`src/rtl/sysid_pkg.sv`:
```
// Shared constants for the system-ID / info register block.
package sysid_pkg;

   localparam int unsigned SYSID_DATA_W = 32;

   // Word offsets within the 8-word register window
   localparam logic [2:0] SYSID_OFF_ID      = 3'd0;
   localparam logic [2:0] SYSID_OFF_TS      = 3'd1;
   localparam logic [2:0] SYSID_OFF_VERSION = 3'd2;
   localparam logic [2:0] SYSID_OFF_CAPS    = 3'd3;
   localparam logic [2:0] SYSID_OFF_UPLO    = 3'd4;
   localparam logic [2:0] SYSID_OFF_UPHI    = 3'd5;
   localparam logic [2:0] SYSID_OFF_SCRATCH = 3'd6;
   localparam logic [2:0] SYSID_OFF_CTRL    = 3'd7;

   // CTRL register bit positions
   localparam int unsigned SYSID_CTRL_CLEAR  = 0;
   localparam int unsigned SYSID_CTRL_FREEZE = 1;

endpackage

```
`src/rtl/sysid_uptime_counter.sv`:
```
// Free-running uptime counter with clear/freeze priority.
// Priority: reset > clear > freeze hold > increment; wraps silently.
module sysid_uptime_counter #(
   parameter int unsigned UPTIME_WIDTH = 64
) (
   input  logic                    clock,
   input  logic                    reset_n,
   input  logic                    clear,
   input  logic                    freeze,
   output logic [UPTIME_WIDTH-1:0] count
);

   logic [UPTIME_WIDTH-1:0] count_q;
   logic [UPTIME_WIDTH-1:0] count_d;

   // Next-state: clear wins over freeze, freeze wins over increment
   always_comb begin
      count_d = count_q;
      if (clear) begin
         count_d = '0;
      end else if (!freeze) begin
         count_d = count_q + UPTIME_WIDTH'(1);
      end
   end

   // Counter register with synchronous reset
   always_ff @(posedge clock) begin
      if (!reset_n) begin
         count_q <= '0;
      end else begin
         count_q <= count_d;
      end
   end

   assign count = count_q;

endmodule

```
`src/rtl/sysid_info_regs.sv`:
```
// System-ID / build-info register slave with uptime counter, scratch and
// control registers. Reads are registered: readdatavalid one cycle after read.
module sysid_info_regs
   import sysid_pkg::*;
#(
   parameter logic [31:0] ID_VALUE        = 32'h0000_0000,
   parameter logic [31:0] TIMESTAMP_VALUE = 32'h0000_0000,
   parameter logic [31:0] VERSION_VALUE   = 32'h0001_0000,
   parameter logic [31:0] CAPS_VALUE      = 32'h0000_0000,
   parameter int unsigned UPTIME_WIDTH    = 64,  // legal 33..64
   parameter int unsigned ADDR_WIDTH      = 3,   // minimum 3
   parameter logic [31:0] SCRATCH_RESET   = 32'h0000_0000
) (
   input  logic                    clock,
   input  logic                    reset_n,
   input  logic [ADDR_WIDTH-1:0]   address,
   input  logic                    read,
   input  logic                    write,
   input  logic [SYSID_DATA_W-1:0] writedata,
   input  logic [3:0]              byteenable,
   output logic [SYSID_DATA_W-1:0] readdata,
   output logic                    readdatavalid
);

   logic [UPTIME_WIDTH-1:0] count;
   logic [31:0]             hi_snap;
   logic [31:0]             scratch;
   logic                    freeze;
   logic                    clear_pend;
   logic [31:0]             rd_mux;
   logic [31:0]             rd_q;
   logic                    rdv_q;
   logic                    in_map;
   logic [2:0]              off;
   logic                    wr_ok;

   assign in_map = (address >> 3) == '0;
   assign off    = address[2:0];
   // A write coinciding with a read is dropped
   assign wr_ok  = write && !read && in_map;

   // CLEAR is registered, so the counter zeroes one edge after the write
   sysid_uptime_counter #(
      .UPTIME_WIDTH (UPTIME_WIDTH)
   ) u_uptime (
      .clock   (clock),
      .reset_n (reset_n),
      .clear   (clear_pend),
      .freeze  (freeze),
      .count   (count)
   );

   // Read data selection from the current (pre-edge) register values
   always_comb begin
      rd_mux = '0;
      if (in_map) begin
         case (off)
            SYSID_OFF_ID:      rd_mux = ID_VALUE;
            SYSID_OFF_TS:      rd_mux = TIMESTAMP_VALUE;
            SYSID_OFF_VERSION: rd_mux = VERSION_VALUE;
            SYSID_OFF_CAPS:    rd_mux = CAPS_VALUE;
            SYSID_OFF_UPLO:    rd_mux = count[31:0];
            SYSID_OFF_UPHI:    rd_mux = hi_snap;
            SYSID_OFF_SCRATCH: rd_mux = scratch;
            SYSID_OFF_CTRL:    rd_mux[SYSID_CTRL_FREEZE] = freeze;
            default:           rd_mux = '0;
         endcase
      end
   end

   // Read pipeline: data and valid registered one cycle after the strobe
   always_ff @(posedge clock) begin
      if (!reset_n) begin
         rd_q  <= '0;
         rdv_q <= 1'b0;
      end else begin
         rdv_q <= read;
         if (read) begin
            rd_q <= rd_mux;
         end
      end
   end

   // Upper uptime bits captured on a low-word read for a coherent 64-bit pair
   always_ff @(posedge clock) begin
      if (!reset_n) begin
         hi_snap <= '0;
      end else if (read && in_map && (off == SYSID_OFF_UPLO)) begin
         hi_snap <= 32'(count >> 32);
      end
   end

   // Byte-enabled scratch register
   always_ff @(posedge clock) begin
      if (!reset_n) begin
         scratch <= SCRATCH_RESET;
      end else if (wr_ok && (off == SYSID_OFF_SCRATCH)) begin
         for (int b = 0; b < 4; b++) begin
            if (byteenable[b]) begin
               scratch[8*b +: 8] <= writedata[8*b +: 8];
            end
         end
      end
   end

   // Control: FREEZE is a stored bit, CLEAR a one-cycle pulse; lane 0 only
   always_ff @(posedge clock) begin
      if (!reset_n) begin
         freeze     <= 1'b0;
         clear_pend <= 1'b0;
      end else begin
         clear_pend <= 1'b0;
         if (wr_ok && (off == SYSID_OFF_CTRL) && byteenable[0]) begin
            freeze     <= writedata[SYSID_CTRL_FREEZE];
            clear_pend <= writedata[SYSID_CTRL_CLEAR];
         end
      end
   end

   assign readdata      = rd_q;
   assign readdatavalid = rdv_q;

endmodule

```
`config.mk`:
```
export PLATFORM = ihp-sg13g2
export DESIGN_NAME = sysid_info_regs
export DESIGN_NICKNAME = d
export VERILOG_FILES = /design/src/rtl/sysid_pkg.sv /design/src/rtl/sysid_uptime_counter.sv /design/src/rtl/sysid_info_regs.sv
export SDC_FILE = /design/constraint.sdc
export NUM_CORES = 1
export LEC_CHECK = 0
export ABC_AREA = 1
export BUFFER_PORTS_ARGS = -buffer_cell sg13g2_buf_2
export CAP_MARGIN = 0
export CORE_MARGIN = 20
export CORE_UTILIZATION = 25
export CTS_CLUSTER_SIZE = 7
export DETAILED_ROUTE_END_ITERATION = 12
export GPL_TIMING_DRIVEN = 1
export PLACE_DENSITY = 0.39
export SYNTH_ARGS = -nofsm -noshare
export SYNTH_HDL_FRONTEND = slang
export SYNTH_HIERARCHICAL = 1
export SYNTH_SLANG_ARGS = --single-unit
```
`constraint.sdc`:
```
create_clock -name clock -period 2.9 [get_ports clock]
set_clock_uncertainty 0.15 [all_clocks]
set_input_delay 0.58 -clock clock [delete_from_list [all_inputs] [get_ports clock]]
set_output_delay 0.58 -clock clock [all_outputs]
set_load 0.02 [all_outputs]
```
==> results of run 1 <==
==> metrics by stage <==
stage                     instance area, um^2  utilization (%)
after floorplan                         16210                -
after global placement                  16780            28.33
after detailed placement                16780            28.33
after CTS                               18300            30.90
after global routing                    18300            30.90
final                                   18300            30.90
==> cells in the final DEF, fill, tap and decap left out, drive strengths merged <==
cell,netlist,final
nand4,12,12
dfrbpq,163,163
and2,11,11
inv,118,121
a22oi,26,26
and3,2,2
o21ai,93,93
nand2,107,107
buf,52,191
nor2b,19,19
nand3,27,27
nor4,5,5
nand3b,25,25
xor2,1,1
nor2,125,125
xnor2,5,5
nor3,57,57
a21oi,123,123
nand2b,6,6
a221oi,2,2
and4,1,1
tiehi,2,163
==> path summary, 6_finish.rpt <==
check	startpoint	end	slack, ps	cells past startpoint
worst max-delay path	u_uptime/count[27]$_SDFFE_PP0N_	u_uptime/count[38]$_SDFFE_PP0N_	810	9
worst min-delay path	u_uptime/count[54]$_SDFFE_PP0N_	u_uptime/count[54]$_SDFFE_PP0N_	140	2
worst max register to register	u_uptime/count[27]$_SDFFE_PP0N_	u_uptime/count[38]$_SDFFE_PP0N_	810	9
worst min register to register	u_uptime/count[54]$_SDFFE_PP0N_	u_uptime/count[54]$_SDFFE_PP0N_	140	2
==> cell type report <==
cell class              count  area share (%)
multi-input cells         647           31.62
flip-flops and latches    163           43.63
tie cells                 163           6.464
clock buffers              49           8.219
repair buffers            142           6.385
clock inverters             3         0.08923
inverters                 118           3.589
==> power groups by stage <==
stage                     Sequential (mW)  Combinational (mW)  Clock (mW)
final                                3.12               0.197        2.40
after global routing                 3.12               0.224        2.56
after CTS                            3.12               0.197        2.46
after detailed placement             3.14               0.197           0
after global placement               3.14               0.198           0
after floorplan                      3.14               0.118           0
==> worst min-delay path: cells and delay by family, from the launching register on <==
family | cells | cell delay, ps
AOI/OAI and AO/OA | 1 | 50
and+or+nand+nor | 1 | 30
DFF | 1 | 180
==> sequential cells by signal, indices dropped and copies added (netlist names) <==
signal / flops
hi_snap: 32
u_uptime/count: 64
clear_pend: 1
readdata: 32
readdatavalid: 1
scratch: 32
freeze: 1
==> layer usage <==
layer   track usage (%)  up-vias  part of all wire, %
Metal3            10.45       34                   49
Metal4                0        0                 0.39
Metal2            13.34     3149                   50
Metal5                0        -                    0
Metal1                -     3848                    -
==> cell families after synthesis <==
kind of cell,share of synthesized area [%]
xor+xnor,0.5792
other cells,0.09653
flops,53.10
buf+inv,8.326
simple gates,22.79
compound gates,15.10
==> Yosys cell counts, types with 6 or more instances <==
| cell | number |
|---|---|
| nand3b_1 | 25 |
| nand2_1 | 103 |
| nand2b_1 | 6 |
| nor3_2 | 10 |
| inv_1 | 114 |
| nor2b_1 | 17 |
| o21ai_1 | 93 |
| buf_1 | 26 |
| buf_2 | 13 |
| buf_8 | 11 |
| and2_1 | 11 |
| a21oi_1 | 123 |
| dfrbpq_1 | 163 |
| nand4_1 | 12 |
| nor2_1 | 120 |
| nand3_1 | 27 |
| nor3_1 | 47 |
| a22oi_1 | 26 |
==> impl_metrics.yaml, run 1 <==
global_route:
  grt_pass1_vias: 7598
  grt_pass1_wl_um: 53600
  grt_max_degree: 17
  grt_remaining_overflow: 0
  grt_antenna_before_repair: 0
  grt_use_total_pct: 5.883
setup_path:
  path_class: "flop to flop"
  cp_top_family: "simple AND/OR/NAND/NOR gates"
  startpoint_type: "flop"
  crit_buf_inv: 1
  crit_required_ps: 3010
  slowest_delay_ps: 270
  crit_slowest_cell: "nand3_1"
  crit_path_cell_trace: "nand2_1 -> nor2_1 -> nand4_1 -> inv_2 -> nand3_1 -> nor3_2 -> nand4_1 -> o21ai_1 -> nor2b_1"
  worstPathArrival_ps: 2190
  critPathCaptureType: "flop"
  path_common_cell: "nand4_1"
  path_max_fanout: 5
outcome:
  failed_checks: "max-fanout violations"
  outcome: "finished with violations"
yosys:
  synth-seq-area-share_pct: 53.10
  synth-main-ff-cell: "dfrbpq_1"
  yosysTopAreaCell: "dfrbpq_1"
  synth_top_area_share_pct: 53.10
  yosysWarnings: 4
  syn_avg_cell_area_um2: 15.31
  synth_area_mm2: 0.01504
  yosys-top-cells-area: "dfrbpq_1 53%, a21oi_1 7.4%, nor2_1 5.8%"
  postSynthCellCount: 982
  synth-seq-cells: 163
  ys_types: 31
sta:
  setup_tns_ps: 0
  holdWs_ps: 141.8
  setup_slack_ps: 814.6
  tightest_slew_ps: 370.6
  slew_viol_final: 0
  final_hold_viol_count: 0
  drv_fanout: 1
  fmax_mhz: 479.5
  setup_viol: 0
  post-route-min-period_ps: 2085
  maxSlewHeadroom_pct: 85.22
  finalCritPeriodShare_pct: 71.91
  rsz0062_at_grt: "no"
route:
  ant_nets: 0
  first_pass_iters: 4
  dr_total_vias: 7031
  wl_metal4_um: 140
  metal3_length_um: 17540
  via_per_inst: 5.472
  metal2Wirelength_um: 17960
  drtIter0Drc: 175
  wirelength_um: 35630
  drc: 0
  drt-wirelength-per-cell_um: 27.73
power_and_ir_drop:
  p_leak_nw: 2602
  intPower_mw: 4.800
  ir_worst_vdd_v: 0.002911
  p_sw_uw: 913.5
  pwr-share-comb_pct: 3.4
  power_mw: 5.717
  switching_share_pct: 15.98
  seq_power_share_pct: 54.5
  pwr_density_cell_mw_per_mm2: 312.4
  pwr-share-clk_pct: 42.1
clocking:
  cts_buffers: 49
  cts-root-buf: "buf_8"
  cts_setup_buffers: 0
  cts_hold_repair.buffers: 0
  clkSlewWorstSetupHoldPaths_ps: 30
  clock-sinks: 163
  clk_latency_ps: 380
  cts.path.max_buffers: 3
  htreeDepth: 5
  cts_resized: 0
  cts_tree: "built"
layout:
  seq_area_mm2: 0.007985
  nets: 1327
  fill_cells: 4088
  multi_input_area_mm2: 0.005786
  antenna_cells: 0
  fin_cells: 1285
  syn_to_final_growth_pct: 21.69
  drive_gt1_share_pct: 11.67
floorplanning:
  taps: 0
  io_pins: 76
  start_util_pct: 25.39
  die_h_um: 285.3
  coreArea_mm2: 0.05922
  die_w_um: 285.3
  dieArea_mm2: 0.08137
  num_rows: 64
flow_run:
  cap_violations: 0
placed_design:
  io_buffers: 75
  placed_cells: 1233
  gp_congestion: 0.4674
  place_ws_ps: 764.4
  detailed_place_hpwl_um: 28890
worst_hold_path:
  hold_path.class: "flop to flop"
Note: power is estimated with default switching activity, not from simulation.
==> run 2, diff against run 1 <==
--- a/config.mk
+++ b/config.mk
@@ -5,7 +5,7 @@
 export SDC_FILE = /design/constraint.sdc
 export NUM_CORES = 1
 export LEC_CHECK = 0
-export ABC_AREA = 1
+export ABC_AREA = 0
 export BUFFER_PORTS_ARGS = -buffer_cell sg13g2_buf_2
 export CAP_MARGIN = 0
 export CORE_MARGIN = 20
@@ -13,7 +13,7 @@
 export CTS_CLUSTER_SIZE = 7
 export DETAILED_ROUTE_END_ITERATION = 12
 export GPL_TIMING_DRIVEN = 1
-export PLACE_DENSITY = 0.39
+export PLACE_DENSITY = 0.4
 export SYNTH_ARGS = -nofsm -noshare
 export SYNTH_HDL_FRONTEND = slang
 export SYNTH_HIERARCHICAL = 1
==> constraint.sdc (replaced) <==
create_clock -name clock -period 1.9 [get_ports clock]
set_clock_uncertainty 0.15 [all_clocks]
set_input_delay 0.38 -clock clock [delete_from_list [all_inputs] [get_ports clock]]
set_output_delay 0.38 -clock clock [all_outputs]
set_load 0.02 [all_outputs]
==> impl_metrics.yaml, run 2 <==
outcome:
  outcome: "finished with violations"
  failed_checks: "max-fanout violations"
layout:
  fin_cells: 1303
  syn_to_final_growth_pct: 21.24
  postLayoutCellArea_mm2: 0.01986
  multi_input_area_mm2: 0.007299
  largest_reg_flops: 64
  antenna_cells: 0
  drive_gt1_share_pct: 12.28
  nets: 1345
  mostFrequentLayoutCells: "163 x dfrbpq_1, 163 x tiehi, 128 x and2_1"
  seq_area_mm2: 0.007985
  fill_cells: 4369
sta:
  setup_viol: 0
  setup_tns_ps: 0
  drv_fanout: 1
  post-route-min-period_ps: 1779
  slew_viol_final: 0
  maxSlewHeadroom_pct: 86.69
  fmax_mhz: 562.0
  final_hold_viol_count: 0
  holdWs_ps: 49.68
  tightest_slew_ps: 333.7
  setup_slack_ps: 120.7
  finalCritPeriodShare_pct: 93.65
  rsz0062_at_grt: "no"
setup_path:
  reg2reg_from: "u_uptime/count[7]$_SDFFE_PP0N_"
  startpoint: "u_uptime/count[7]$_SDFFE_PP0N_"
  worstPathArrival_ps: 1880
  path_class: "flop to flop"
  crit_required_ps: 2000
  crit_slowest_cell: "dfrbpq_1"
  path_max_fanout: 8
  path_common_cell: "nand4_1"
  crit_path_cell_trace: "nand4_1 -> nor4_1 -> nand4_1 -> buf_4 -> buf_1 -> nor3_1 -> mux2_1"
  startpoint_type: "flop"
  r2r_end: "u_uptime/count[59]$_SDFFE_PP0N_"
  crit_end: "u_uptime/count[59]$_SDFFE_PP0N_"
  slowest_delay_ps: 270
  ff2ff_path_depth: 7
  critPathCaptureType: "flop"
  reg2reg_slack_ps: 120
route:
  ant_nets: 0
  drt-wirelength-per-cell_um: 29.51
  first_pass_iters: 4
  wirelength_um: 38460
  drtIter0Drc: 273
  dr_total_vias: 7417
  drc: 0
  via_per_inst: 5.692
placed_design:
  place_ws_ps: 96.01
  placed_cells: 1249
  io_buffers: 75
  detailed_place_hpwl_um: 30500
  gp_congestion: 0.5203
  dpl_cell_area_mm2: 0.01832
yosys:
  synth_top_area_share_pct: 48.75
  synth-seq-cells: 163
  synthTopCellsByCount: "163 x dfrbpq_1, 128 x and2_1, 96 x a21oi_1, 80 x o21ai_1, 63 x mux2_1"
  postSynthCellCount: 956
  yosysTopAreaCell: "dfrbpq_1"
  ys_types: 36
  yosysWarnings: 4
  synth-seq-area-share_pct: 48.75
  syn_avg_cell_area_um2: 17.13
  yosys-top-cells-area: "dfrbpq_1 49%, and2_1 7.1%, mux2_1 7.0%"
  synth_area_mm2: 0.01638
  yosysMostFrequentCell: "dfrbpq_1"
  synth-main-ff-cell: "dfrbpq_1"
power_and_ir_drop:
  p_leak_nw: 2875
  pwr-share-clk_pct: 42.1
  intPower_mw: 7.320
  pwr-share-comb_pct: 4.1
  pwr_density_cell_mw_per_mm2: 440.9
  switching_share_pct: 16.38
  p_sw_mw: 1.434
  ir_worst_vdd_v: 0.008790
  seq_power_share_pct: 53.8
global_route:
  grt_pass1_wl_um: 58260
  grt_max_degree: 17
  grt_antenna_before_repair: 0
  grt_use_total_pct: 5.820
  grt_remaining_overflow: 0
  grt_pass1_vias: 8050
clocking:
  clock-sinks: 163
  cts_buffers: 49
  cts.path.max_buffers: 3
  cts-root-buf: "buf_8"
  htreeDepth: 5
  cts_hold_repair.buffers: 0
  cts_tree: "built"
  clk_latency_ps: 380
  clkSlewWorstSetupHoldPaths_ps: 30
flow_run:
  cap_violations: 0
floorplanning:
  die_h_um: 296.0
  io_pins: 76
  start_util_pct: 25.33
  die_w_um: 296.0
  num_rows: 67
  taps: 0
  dieArea_mm2: 0.08760
  coreArea_mm2: 0.06467
worst_hold_path:
  hold_depth: 3
  hold_path.class: "input pin to flop"
run 2: area by class of cell:
cell class / instances / share of cell area [%]
clock inverter: 3 / 0.08222
clock buffer: 49 / 7.574
tie: 163 / 5.957
multi-input combinational: 696 / 36.75
timing repair buffer: 211 / 8.926
sequential: 163 / 40.21
inverter: 18 / 0.5025
run 2: routing by layer:
| layer | wire [um] | part of all wire [%] | track usage [%] | up-vias |
|---|---|---|---|---|
| Metal5 | 0 | 0 | 0 | - |
| Metal1 | - | - | - | 4009 |
| Metal4 | 259 | 0.67 | 0 | 0 |
| Metal3 | 18680 | 49 | 10.17 | 52 |
| Metal2 | 19520 | 51 | 13.41 | 3356 |
run 2: worst min-delay path by stage:
stage                             startpoint                  endpoint  slack, ps
floorplan            hi_snap[1]$_SDFFE_PN0P_   hi_snap[1]$_SDFFE_PN0P_        130
global placement    hi_snap[20]$_SDFFE_PN0P_  hi_snap[20]$_SDFFE_PN0P_        150
detailed placement  hi_snap[24]$_SDFFE_PN0P_  hi_snap[24]$_SDFFE_PN0P_        150
CTS                             writedata[0]     clear_pend$_SDFF_PN0_         30
global route                    writedata[0]     clear_pend$_SDFF_PN0_         30
finish                          writedata[0]     clear_pend$_SDFF_PN0_         50
run 2: cells by family after synthesis:
group           after synthesis  synth area share (%)
flops                       163                 48.75
buf+inv                      95                 6.602
simple gates                399                 23.23
mux                          64                 7.211
xor+xnor                     23                 2.038
other cells                   2               0.08862
compound gates              210                 12.08
run 2: power groups by stage:
stage / Sequential (mW) / Clock [mW] / Combinational (mW)
finish: 4.71 / 3.69 / 0.359
detailed placement: 4.75 / 0 / 0.359
floorplan: 4.76 / 0 / 0.238
global placement: 4.75 / 0 / 0.361
CTS: 4.71 / 3.77 / 0.361
global route: 4.71 / 3.91 / 0.405
run 2: stage by stage:
stage          power, mW  util, %
5_1_grt            9.027    30.71
3_3_place_gp       5.111    28.33
4_1_cts            8.835    30.68
3_5_place_dp       5.109    28.33
6_report           8.757    30.71
2_1_floorplan      4.997        -
run 2: what timing repair did:
action | in CTS | in global routing
endpoints found under the setup margin | 0 | 5
setup buffers | 0 | 2
resized for setup | 0 | 0
run 2: critical path: cells and delay by family (launching register included):
kind          cells  cell delay [ps]
buf+inv           2              280
flops             1              270
mux               1              190
simple gates      4              770
==> run 3, diff against run 2 <==
--- a/config.mk
+++ b/config.mk
@@ -13,7 +13,7 @@
 export CTS_CLUSTER_SIZE = 7
 export DETAILED_ROUTE_END_ITERATION = 12
 export GPL_TIMING_DRIVEN = 1
-export PLACE_DENSITY = 0.4
+export PLACE_DENSITY = 0.39
 export SYNTH_ARGS = -nofsm -noshare
 export SYNTH_HDL_FRONTEND = slang
 export SYNTH_HIERARCHICAL = 1
==> constraint.sdc (replaced) <==
create_clock -name clock -period 1.8 [get_ports clock]
set_clock_uncertainty 0.15 [all_clocks]
set_input_delay 0.36 -clock clock [delete_from_list [all_inputs] [get_ports clock]]
set_output_delay 0.36 -clock clock [all_outputs]
set_load 0.02 [all_outputs]
==> impl_metrics.yaml, run 3 (synthesized netlist as in run 2, its figures left out) <==
layout:
  syn_to_final_growth_pct: 22.74
  largest_reg_flops: 64
  final_core_util_pct: 31.09
  drive_gt1_share_pct: 13.04
  postLayoutCellArea_mm2: 0.02011
  antenna_cells: 0
  nets: 1369
  mostFrequentLayoutCells: "163 x dfrbpq_1, 163 x tiehi, 128 x and2_1, 128 x buf_1"
sta:
  finalCritPeriodShare_pct: 93.95
  drv_fanout: 1
  setup_tns_ps: 0
  maxSlewHeadroom_pct: 84.88
  slew_viol_final: 0
  final_hold_viol_count: 0
  setup_viol: 0
  tightest_slew_ps: 379.0
  fmax_mhz: 591.3
  post-route-min-period_ps: 1691
route:
  first_pass_iters: 7
  wirelength_um: 39090
  drt-wirelength-per-cell_um: 29.46
  drtIter0Drc: 268
  via_per_inst: 5.713
  ant_nets: 0
  dr_total_vias: 7581
  drc: 0
setup_path:
  crit_path_cell_trace: "buf_1 -> and4_1 -> nand4_1 -> nor4_1 -> buf_1 -> nand3_1 -> a21oi_1"
  crit_slowest_cell: "nand4_1"
  crit_required_ps: 1900
  path_common_cell: "buf_1"
  path_max_fanout: 3
  slowest_delay_ps: 280
  startpoint_type: "flop"
  path_class: "flop to flop"
  worstPathArrival_ps: 1790
  critPathCaptureType: "flop"
placed_design:
  detailed_place_hpwl_um: 31210
  gp_congestion: 0.5198
  dpl_cell_area_mm2: 0.01854
  io_buffers: 75
floorplanning:
  die_w_um: 296.0
  num_rows: 67
  coreArea_mm2: 0.06467
  io_pins: 76
  taps: 0
  die_h_um: 296.0
  dieArea_mm2: 0.08760
  start_util_pct: 25.33
global_route:
  grt_max_degree: 17
  grt_use_total_pct: 5.857
  grt_remaining_overflow: 0
  grt_pass1_wl_um: 57750
  grt_antenna_before_repair: 0
  grt_pass1_vias: 8099
clocking:
  clkSlewWorstSetupHoldPaths_ps: 30
  cts_tree: "built"
  cts.path.max_buffers: 3
  cts_buffers: 49
  htreeDepth: 5
  clock-sinks: 163
  cts-root-buf: "buf_8"
  clk_latency_ps: 380
flow_run:
  cap_violations: 0
power_and_ir_drop:
  ir_worst_vdd_v: 0.007265
  power_mw: 9.261
  pwr_density_cell_mw_per_mm2: 460.6
  p_leak_nw: 2861
outcome:
  failed_checks: "max-fanout violations"
  outcome: "finished with violations"
worst_hold_path:
  hold_path.class: "input pin to flop"
==> run 3: cell count changes in the layout (fill, tap and decap cells not counted), sizes merged <==
cell,previous run,this run
buf,260,283
dlygate4sd3,0,1
==> run 3: area by class of cell <==
cell class                 instances  area (um^2)
inverter                          18        99.79
fill                            4378        44570
sequential                       163         7985
clock inverter                     3        16.33
timing repair buffer             235         2007
multi-input combinational        696         7310
clock buffer                      49         1504
tie                              163         1183
==> run 3: repair_timing <==
action,4_1_cts,5_1_grt
hold buffers,0,1
setup buffers,0,1
resized for setup,0,2
endpoints found under the setup margin,0,5
hold endpoints to repair,0,1
==> run 3: layer usage <==
metal	wire [um]	track usage (%)	vias to the layer above
Metal5	0	0	-
Metal4	377	0	0
Metal3	19080	10.40	65
Metal2	19630	13.28	3458
Metal1	-	-	4058
==> run 3: worst max-delay path, delay by kind of cell, from the launching register on <==
kind / cells / cell delay [ps]
compound gates: 1 / 90
buf+inv: 2 / 260
flops: 1 / 190
simple gates: 4 / 880
==> run 3: power breakdown <==
part | switching (mW) | internal [mW]
logic | 0.247 | 0.140
registers | 0.0170 | 4.95
clock network | 1.26 | 2.64
total | 1.52 | 7.74
==> run 3: final timing paths <==
| check | startpoint | endpoint | slack [ps] | cells after the start |
|---|---|---|---|---|
| setup / recovery | u_uptime/count[8]$_SDFFE_PP0N_ | u_uptime/count[26]$_SDFFE_PP0N_ | 110 | 7 |
| hold / removal | writedata[17] | scratch[17]$_SDFFE_PN0P_ | 80 | 3 |
| setup reg to reg | u_uptime/count[8]$_SDFFE_PP0N_ | u_uptime/count[26]$_SDFFE_PP0N_ | 110 | 7 |
| hold reg to reg | hi_snap[26]$_SDFFE_PN0P_ | hi_snap[26]$_SDFFE_PN0P_ | 160 | 2 |
==> run 3: per-stage QoR <==
stage          setup slack, ps  hold WS (ps)  instances
2_1_floorplan            293.1         131.5       1117
3_3_place_gp             77.23         146.8       1272
3_5_place_dp             104.4         151.7       1273
4_1_cts                  109.8         7.614       1325
5_1_grt                 -7.290         39.63       1327
6_report                 108.9         83.83       1327
